==> src/rtl/multisim_bridge_pkg.sv <==
// Shared types and width helpers for the command-to-memory bridge that sits
// behind the multisim pull/push server.
package multisim_bridge_pkg;

  typedef enum logic [1:0] {
    OP_READ    = 2'd0,
    OP_WRITE   = 2'd1,
    OP_NOP     = 2'd2,
    OP_ILLEGAL = 2'd3
  } op_e;

  typedef enum logic [1:0] {
    ST_OK      = 2'd0,
    ST_BUS_ERR = 2'd1,
    ST_TIMEOUT = 2'd2,
    ST_BAD_OP  = 2'd3
  } status_e;

  typedef enum logic [1:0] {
    S_IDLE = 2'd0,
    S_REQ  = 2'd1,
    S_WAIT = 2'd2,
    S_RESP = 2'd3
  } state_e;

  function automatic int cmd_width(input int aw, input int dw);
    return 2 + aw + dw;
  endfunction

  function automatic int rsp_width(input int dw);
    return 2 + dw;
  endfunction

endpackage

==> src/rtl/multisim_cmd_mem_bridge.sv <==
// Pulls one command at a time from the server, runs it as a single memory bus
// access and pushes back exactly one status/data response per command.
module multisim_cmd_mem_bridge
  import multisim_bridge_pkg::*;
#(
  parameter int ADDR_WIDTH     = 32,
  parameter int DATA_WIDTH     = 64,
  parameter int TIMEOUT_CYCLES = 1000,
  localparam int CMD_WIDTH     = cmd_width(ADDR_WIDTH, DATA_WIDTH),
  localparam int RSP_WIDTH     = rsp_width(DATA_WIDTH)
) (
  input  logic                  clk,
  input  logic                  rst_n,
  input  logic                  cmd_vld,
  output logic                  cmd_rdy,
  input  logic [CMD_WIDTH-1:0]  cmd_data,
  output logic                  rsp_vld,
  input  logic                  rsp_rdy,
  output logic [RSP_WIDTH-1:0]  rsp_data,
  output logic                  mem_req,
  input  logic                  mem_gnt,
  output logic                  mem_we,
  output logic [ADDR_WIDTH-1:0] mem_addr,
  output logic [DATA_WIDTH-1:0] mem_wdata,
  input  logic                  mem_rvalid,
  input  logic [DATA_WIDTH-1:0] mem_rdata,
  input  logic                  mem_err,
  output logic [15:0]           stale_rsp_cnt
);

  localparam logic [31:0] TO_LAST = 32'(TIMEOUT_CYCLES) - 32'd1;
  localparam logic [DATA_WIDTH-1:0] ZERO_DATA = '0;

  state_e                state, state_next;
  logic                  cmd_rdy_next;
  logic                  rsp_vld_next;
  logic [RSP_WIDTH-1:0]  rsp_data_next;
  logic                  mem_req_next;
  logic                  mem_we_next;
  logic [ADDR_WIDTH-1:0] mem_addr_next;
  logic [DATA_WIDTH-1:0] mem_wdata_next;
  logic [31:0]           tcnt, tcnt_next;
  logic [1:0]            cmd_op;
  logic                  timeout_hit;

  assign cmd_op = cmd_data[CMD_WIDTH-1 -: 2];
  // Fires on the edge at which the counter would reach TIMEOUT_CYCLES; >= keeps
  // it live in WAIT when a grant beat the timeout on the last REQ cycle.
  assign timeout_hit = (TIMEOUT_CYCLES != 0) && (tcnt >= TO_LAST);

  always_ff @(posedge clk) begin
    if (!rst_n) begin
      state         <= S_IDLE;
      cmd_rdy       <= 1'b0;
      rsp_vld       <= 1'b0;
      rsp_data      <= '0;
      mem_req       <= 1'b0;
      mem_we        <= 1'b0;
      mem_addr      <= '0;
      mem_wdata     <= '0;
      tcnt          <= '0;
      stale_rsp_cnt <= '0;
    end else begin
      state     <= state_next;
      cmd_rdy   <= cmd_rdy_next;
      rsp_vld   <= rsp_vld_next;
      rsp_data  <= rsp_data_next;
      mem_req   <= mem_req_next;
      mem_we    <= mem_we_next;
      mem_addr  <= mem_addr_next;
      mem_wdata <= mem_wdata_next;
      tcnt      <= tcnt_next;
      if (mem_rvalid && (state != S_WAIT) && (stale_rsp_cnt != 16'hFFFF))
        stale_rsp_cnt <= stale_rsp_cnt + 16'd1;
    end
  end

  always_comb begin
    state_next     = state;
    rsp_vld_next   = rsp_vld;
    rsp_data_next  = rsp_data;
    mem_req_next   = mem_req;
    mem_we_next    = mem_we;
    mem_addr_next  = mem_addr;
    mem_wdata_next = mem_wdata;
    tcnt_next      = tcnt;

    case (state)
      S_IDLE: begin
        if (cmd_vld && cmd_rdy) begin
          tcnt_next = '0;
          case (cmd_op)
            OP_READ, OP_WRITE: begin
              state_next     = S_REQ;
              mem_req_next   = 1'b1;
              mem_we_next    = cmd_op[0];
              mem_addr_next  = cmd_data[DATA_WIDTH +: ADDR_WIDTH];
              mem_wdata_next = cmd_data[DATA_WIDTH-1:0];
            end
            OP_NOP: begin
              state_next    = S_RESP;
              rsp_vld_next  = 1'b1;
              rsp_data_next = {ST_OK, ZERO_DATA};
            end
            default: begin
              state_next    = S_RESP;
              rsp_vld_next  = 1'b1;
              rsp_data_next = {ST_BAD_OP, ZERO_DATA};
            end
          endcase
        end
      end
      S_REQ: begin
        if (mem_gnt) begin
          state_next   = S_WAIT;
          mem_req_next = 1'b0;
          tcnt_next    = tcnt + 32'd1;
        end else if (timeout_hit) begin
          state_next    = S_RESP;
          mem_req_next  = 1'b0;
          rsp_vld_next  = 1'b1;
          rsp_data_next = {ST_TIMEOUT, ZERO_DATA};
        end else begin
          tcnt_next = tcnt + 32'd1;
        end
      end
      S_WAIT: begin
        if (mem_rvalid) begin
          state_next    = S_RESP;
          rsp_vld_next  = 1'b1;
          rsp_data_next = {(mem_err ? ST_BUS_ERR : ST_OK),
                           ((!mem_we && !mem_err) ? mem_rdata : ZERO_DATA)};
        end else if (timeout_hit) begin
          state_next    = S_RESP;
          rsp_vld_next  = 1'b1;
          rsp_data_next = {ST_TIMEOUT, ZERO_DATA};
        end else begin
          tcnt_next = tcnt + 32'd1;
        end
      end
      S_RESP: begin
        if (rsp_rdy) begin
          state_next   = S_IDLE;
          rsp_vld_next = 1'b0;
        end
      end
      default: state_next = S_IDLE;
    endcase

    cmd_rdy_next = (state_next == S_IDLE);
  end

endmodule
==> config.mk <==
export PLATFORM = ihp-sg13g2
export DESIGN_NAME = multisim_cmd_mem_bridge
export DESIGN_NICKNAME = d
export VERILOG_FILES = /design/src/rtl/multisim_bridge_pkg.sv /design/src/rtl/multisim_cmd_mem_bridge.sv
export SDC_FILE = /design/constraint.sdc
export NUM_CORES = 1
export LEC_CHECK = 0
export ABC_AREA = 1
export BUFFER_PORTS_ARGS = -buffer_cell sg13g2_buf_2
export CORE_MARGIN = 20
export CORE_UTILIZATION = 40
export DETAILED_ROUTE_END_ITERATION = 12
export GPL_ROUTABILITY_DRIVEN = 0
export GPL_TIMING_DRIVEN = 0
export PLACE_DENSITY = 0.64
export REMOVE_ABC_BUFFERS = 1
export SLEW_MARGIN = 20
export SYNTH_ARGS = -nofsm -noshare
export SYNTH_HDL_FRONTEND = slang
export SYNTH_SLANG_ARGS = --single-unit
==> constraint.sdc <==
create_clock -name clk -period 2.15 [get_ports clk]
set_input_delay 0.215 -clock clk [delete_from_list [all_inputs] [get_ports clk]]
set_output_delay 0.215 -clock clk [all_outputs]
set_load 0.03 [all_outputs]
==> results of run 1 <==
==> layer usage <==
layer   vias up  wire length, um
Metal5        -                0
Metal2     4067            22250
Metal3      146            22220
Metal4        0             1007
Metal1     4908                -
==> metrics by stage <==
stage	hold slack (ns)	TNS [ns]	cells	area, um2
6_report	0.09317	0	1772	24440
5_1_grt	0.06651	-0.3291	1772	24440
3_5_place_dp	0.2776	-17.18	1723	22890
2_1_floorplan	0.2714	-229.55	1275	19000
3_3_place_gp	0.2753	-562.90	1625	22170
4_1_cts	0.07011	0	1759	24330
==> power by group <==
part / total, uW / switching [uW] / internal [uW]
Sequential: 6890 / 292 / 6600
Combinational: 3290 / 2250 / 1040
Clock: 3200 / 1150 / 2050
==> placed cells by master, fill, tap and decap left out, types with 2 or more instances in the layout <==
cell / synthesis / layout
a21oi_1: 193 / 193
a221oi_1: 3 / 3
a22oi_1: 3 / 3
and2_1: 4 / 4
and3_1: 4 / 4
buf_1: 60 / 98
buf_16: 0 / 28
buf_2: 3 / 366
buf_8: 2 / 5
dfrbpq_1: 216 / 216
inv_1: 155 / 154
inv_2: 4 / 5
nand2_1: 183 / 182
nand2_2: 3 / 4
nand2b_1: 7 / 7
nand3_1: 28 / 28
nand3b_1: 2 / 2
nand4_1: 11 / 11
nor2_1: 61 / 56
nor2_2: 11 / 16
nor2b_1: 2 / 2
nor3_1: 25 / 25
nor3_2: 5 / 5
nor4_1: 11 / 11
o21ai_1: 116 / 116
tiehi: 1 / 216
xnor2_1: 11 / 11
==> logic make-up (layout without fill, tap and decap cells) <==
group / after synthesis / count (layout) / synth area share (%)
flip-flops: 216 / 216 / 58.91
AO/OA/AOI/OAI: 315 / 315 / 16.03
buffers and inverters: 226 / 657 / 7.879
XOR/XNOR: 11 / 11 / 0.8889
AND/OR/NAND/NOR: 357 / 357 / 16.25
other: 1 / 216 / 0.04040
==> sequential cells by signal, summed over array words and instances, names as in the netlist <==
name / count
rsp_data: 66
cmd_rdy: 1
rsp_vld: 1
tcnt: 32
mem_we: 1
state: 2
mem_addr: 32
stale_rsp_cnt: 16
mem_wdata: 64
mem_req: 1
==> cell type report <==
class | instances | area (um2)
Inverter | 160 | 892.7
Timing Repair Buffer | 464 | 4032
Clock buffer | 33 | 1388
Multi-Input combinational cell | 683 | 5980
Sequential cell | 216 | 10580
Fill cell | 2498 | 19570
Tie cell | 216 | 1568
==> cell usage after synthesis (all sizes together) <==
library cell,instances,area (um2)
dfrbpq,216,10580
a21oi,193,1751
nand2,186,1361
inv,160,890.9
o21ai,116,1052
nor2,72,562.5
buf,66,524.4
nor3,30,308.4
nand3,28,254.0
nand4,11,119.8
nor4,11,119.8
xnor2,11,159.7
nand2b,7,63.50
and2,4,36.29
and3,4,50.80
a221oi,3,43.55
a22oi,3,32.55
nand3b,2,25.40
nor2b,2,18.14
tiehi,1,7.258
==> worst max-delay path: cells and delay by family, from the launching register on <==
family                 cells  cell delay, ns
flip-flops                 1            0.23
buffers and inverters      3            0.33
AND/OR/NAND/NOR           10            1.35
==> how the worst max path moves through the flow <==
stage	slack, ns	end	startpoint	depth (start not counted)
final	0.12	stale_rsp_cnt[1]$_SDFFE_PN0P_	stale_rsp_cnt[1]$_SDFFE_PN0P_	13
after global routing	-0.05	stale_rsp_cnt[8]$_SDFFE_PN0P_	stale_rsp_cnt[0]$_SDFFE_PN0P_	13
after CTS	0.01	stale_rsp_cnt[1]$_SDFFE_PN0P_	stale_rsp_cnt[1]$_SDFFE_PN0P_	13
after detailed placement	-0.33	mem_wdata[51]$_SDFFE_PN0P_	state[1]$_SDFF_PN0_	15
after global placement	-3.66	mem_addr[22]$_SDFFE_PN0P_	state[1]$_SDFF_PN0_	10
after floorplan	-1.92	mem_addr[0]$_SDFFE_PN0P_	state[1]$_SDFF_PN0_	10
==> what timing repair did <==
item	in CTS	in global routing
resized for setup	16	7
endpoints found under the setup margin	77	68
gates cloned	0	0
pin swaps	3	7
setup buffers	3	13
==> results.yml, run 1 <==
detailed_routing:
  drc: 0
  wl_per_cell_um: 25.66
  vias_per_cell: 5.147
  firstDrtPassIters: 4
  route.vias.total: 9121
  drtIter0Drc: 433
  ant_nets: 0
  routed_wl_um: 45480
placement:
  hpwl_um: 37460
  numPortBuffers: 350
  pre_cts_ws_ns: -0.3337
hold_path:
  min_path_cells: 3
  min-delay-start: "mem_rdata[2]"
  hold_path.class: "in2reg"
  min_to: "rsp_data[2]$_SDFFE_PN0P_"
clock_tree:
  root_buffer: "buf_8"
  cts_sinks: 216
  htreeDepth: 2
  clk_pin_slew_ns: 0.03
  ctsHoldBuffers: 0
  cts_buffers: 32
  clockBufferDepth: 3
  cts_tree: "done"
  insertion_delay_ns: 0.30
logic_synthesis:
  synth.distinct_cells: 28
  synth_cells: 1126
  synth.avg_cell_area_um2: 15.95
  synth_warnings: 1
  ys_seq_elements: 216
  yosysSeqAreaShare_pct: 58.91
  syn_area_um2: 17960
finish:
  final_layout_size_suffix_gt1_share_pct: 24.27
  synthToLayoutAreaGrowth_pct: 36.07
  fin_util_pct: 55.54
  fin_nets: 1942
  diodes: 0
sta:
  clock_skew_ns: 0.003795
  drv_fanout: 0
  fin_ws_ns: 0.1158
  worstMarginPinSlew_ns: 0.4608
  slew_headroom_pct: 81.62
  max_clock_freq_mhz: 491.6
  fin_crit_ns: 2.034
  fin_crit_sh_pct: 94.61
  slew_violations: 0
  setup_viol: 0
  hold_viol_final: 0
floorplan:
  io_pins: 351
  core.rowCount: 55
  n_tap_cell: 0
  die-area_um2: 63460
  initial_core_util_pct: 40.82
  fp.coreArea_um2: 44010
  die_y_um: 251.9
  die_w_um: 251.9
run:
  max_cap_viol_count: 0
global_route:
  grt.metal3_usage_pct: 16.24
  antenna_found_initial: 0
  grt_max_degree: 9
  grt_pass1_vias: 9420
  track_usage_pct: 9.113
  top_usage_layer: "Metal2"
  grtUsagemetal2_pct: 20.59
  grt_overflow: 0
  grt_use_metal4_pct: 0
  grt_pass1_wl_um: 66280
critical_path:
  crit_top_cell: "nor3_2"
  crit_fanout: 8
  cp.arrival_ns: 2.22
  required_ns: 2.33
  rrSetupSlack_ns: 0.12
  reg2regPathDepth: 13
  r2r-end: "stale_rsp_cnt[1]$_SDFFE_PN0P_"
  crit_slowest_cell: "dfrbpq_1"
  endpoint_kind: "flop"
  start_kind: "flop"
  rr_startpoint: "stale_rsp_cnt[1]$_SDFFE_PN0P_"
  cpPeakStageDelay_ns: 0.23
  cp_cell_sequence: "nand2_2 > nor3_2 > nand4_1 > nor3_2 > nand4_1 > nor3_2 > nand3_1 > buf_2 > nand2_2 > inv_8 > buf_2 > nor2_2 > nor2_1"
  critPathKind: "reg2reg"
status:
  outcome: "completed"
pwr:
  ir_drop_v: 0.009428
  p_total_uw: 13380
  cellPowerDensity_nw_per_um2: 547.5
  p_leak_uw: 1.342
Note: power is estimated with default switching activity, not from simulation.
==> run 2, diff against run 1 <==
--- a/config.mk
+++ b/config.mk
@@ -7,7 +7,8 @@
 export LEC_CHECK = 0
 export ABC_AREA = 1
 export BUFFER_PORTS_ARGS = -buffer_cell sg13g2_buf_2
-export CORE_MARGIN = 20
+export CORE_ASPECT_RATIO = 0.8
+export CORE_MARGIN = 24
 export CORE_UTILIZATION = 40
 export DETAILED_ROUTE_END_ITERATION = 12
 export GPL_ROUTABILITY_DRIVEN = 0
==> constraint.sdc (replaced) <==
create_clock -name clk -period 2.25 [get_ports clk]
set_input_delay 0.225 -clock clk [delete_from_list [all_inputs] [get_ports clk]]
set_output_delay 0.225 -clock clk [all_outputs]
set_load 0.03 [all_outputs]
==> run 2 against run 1 <==
  * Clock power shrank 4%
  * Sequential cell count is the same
  * Fmax shrank 0.69%
  * Wire length grew 2.0%
  * Sequential power shrank 4.5%
  * Worst hold slack gained 0.0080 ns
  * Critical endpoint is now stale_rsp_cnt[3]$_SDFFE_PN0P_
  * Largest cell class unchanged
==> results.yml, run 2 (synthesis gave the netlist of run 1 again) <==
critical_path:
  rr_startpoint: "stale_rsp_cnt[1]$_SDFFE_PN0P_"
  reg2regPathDepth: 13
  rrSetupSlack_ns: 0.20
  r2r-end: "stale_rsp_cnt[3]$_SDFFE_PN0P_"
  critPathKind: "reg2reg"
  endpoint_kind: "flop"
  required_ns: 2.43
  start_kind: "flop"
  crit_fanout: 8
  cp.arrival_ns: 2.23
clock_tree:
  clockBufferDepth: 3
  clk_pin_slew_ns: 0.03
  cts_buffers: 32
  cts_tree: "done"
  cts_sinks: 216
  insertion_delay_ns: 0.30
  root_buffer: "buf_8"
  htreeDepth: 2
sta:
  hold_viol_final: 0
  setup_tns_ns: 0
  drv_fanout: 0
  worstMarginPinSlew_ns: 0.5046
  fin_crit_sh_pct: 91.04
  max_clock_freq_mhz: 488.2
  setup_viol: 0
  slew_violations: 0
  slew_headroom_pct: 79.88
  clock_skew_ns: 0.005241
  fin_crit_ns: 2.048
detailed_routing:
  firstDrtPassIters: 4
  drc: 0
  routed_wl_um: 46380
  route.vias.total: 8995
  ant_nets: 0
  drtIter0Drc: 477
  wl_metal2_um: 22940
  vias_per_cell: 5.099
  metal3_wirelength_um: 22870
  wl_per_cell_um: 26.29
  wl_metal4_um: 566
global_route:
  grt_overflow: 0
  grt_pass1_wl_um: 67620
  grt_pass1_vias: 9541
  antenna_found_initial: 0
  grt_max_degree: 9
  track_usage_pct: 8.719
finish:
  largest_reg_flops: 66
  final_common_cell: "buf_2"
  final_area_um2: 24350
  largest-register: "rsp_data"
  final_layout_size_suffix_gt1_share_pct: 23.58
  diodes: 0
  top_regs: "rsp_data (66), mem_wdata (64)"
  mostFrequentLayoutCells: "356 x buf_2, 216 x dfrbpq_1, 216 x tiehi, 193 x a21oi_1, 183 x nand2_1"
  synthToLayoutAreaGrowth_pct: 35.58
  fin_nets: 1934
hold_path:
  min-delay-start: "mem_rdata[25]"
  hold_path.class: "in2reg"
  min_to: "rsp_data[25]$_SDFFE_PN0P_"
  min_path_cells: 3
floorplan:
  fp.coreArea_um2: 43830
  die_y_um: 237.5
  die_w_um: 284.9
  die-area_um2: 67680
  initial_core_util_pct: 40.98
  n_tap_cell: 0
  io_pins: 351
  core.rowCount: 49
pwr:
  ir_drop_v: 0.01221
  p_leak_uw: 1.336
  cellPowerDensity_nw_per_um2: 523.8
status:
  outcome: "completed"
run:
  max_cap_viol_count: 0
placement:
  placed_cell_area_um2: 22890
  hpwl_um: 38120
  numPortBuffers: 350
==> run 2: changes by cell type in the layout (fill, tap and decap cells not counted), sizes merged <==
cell and change:
buf -8
==> run 2: final cells by class <==
type / count / area, um2
tie: 216 / 1568
sequential: 216 / 10580
clock buffer: 33 / 1388
multi-input combinational: 683 / 5969
timing repair buffer: 456 / 3955
inverter: 160 / 890.9
fill: 2510 / 19480
==> run 2: timing repair <==
action / 4_1_cts / 5_1_grt
pin swaps: 3 / 3
endpoints found under the setup margin: 24 / 33
resized for setup: 2 / 7
gates cloned: 0 / 0
setup buffers: 3 / 5
hold buffers: 0 / 0
==> run 2: through the flow <==
| step | setup slack (ns) | utilization, % | power, uW | hold WS (ns) | std cells |
|---|---|---|---|---|---|
| global placement | -3.636 | 50.59 | 8562 | 0.2757 | 1625 |
| CTS | 0.02257 | 55.44 | 12830 | 0.07518 | 1759 |
| finish | 0.2017 | 55.56 | 12760 | 0.1012 | 1764 |
| detailed placement | -0.1282 | 52.21 | 9741 | 0.2777 | 1723 |
| global route | -0.001451 | 55.56 | 13320 | 0.07120 | 1764 |
| floorplan | -1.821 | - | 8223 | 0.2714 | 1275 |
==> run 2: worst max path at each step <==
stage | from | to | slack (ns) | cells past startpoint
after detailed placement | state[1]$_SDFF_PN0_ | mem_addr[15]$_SDFFE_PN0P_ | -0.13 | 15
after global placement | state[1]$_SDFF_PN0_ | mem_wdata[5]$_SDFFE_PN0P_ | -3.64 | 10
after floorplan | state[1]$_SDFF_PN0_ | mem_addr[0]$_SDFFE_PN0P_ | -1.82 | 10
final | stale_rsp_cnt[1]$_SDFFE_PN0P_ | stale_rsp_cnt[3]$_SDFFE_PN0P_ | 0.20 | 13
after CTS | stale_rsp_cnt[0]$_SDFFE_PN0P_ | stale_rsp_cnt[8]$_SDFFE_PN0P_ | 0.02 | 13
after global routing | state[1]$_SDFF_PN0_ | mem_wdata[46]$_SDFFE_PN0P_ | -0.001 | 15
==> run 2: metal layers <==
metal   share of wire [%]  GRT usage (%)  up-vias
Metal5                  0              0        -
Metal4                1.2              0        0
Metal3                 49          15.71       97
Metal2                 49          19.52     4007
Metal1                  -              -     4891
==> run 2: power breakdown <==
part	switching (uW)	internal, uW	total, uW
combinational	2150	965	3110
sequential	277	6300	6580
clock	1110	1960	3070
total	3530	9230	12800
==> run 2: worst max-delay path, cell delays in order (launching register included) <==
cell and delay [ns]:
dfrbpq_1 0.23, nand2_2 0.10, nor3_2 0.14, nand4_1 0.19
nor3_2 0.15, nand4_1 0.18, nor3_2 0.15, nand3_1 0.14
buf_2 0.16, nand2_2 0.13, inv_8 0.04, buf_1 0.19
nor2_2 0.08, nor2_1 0.05
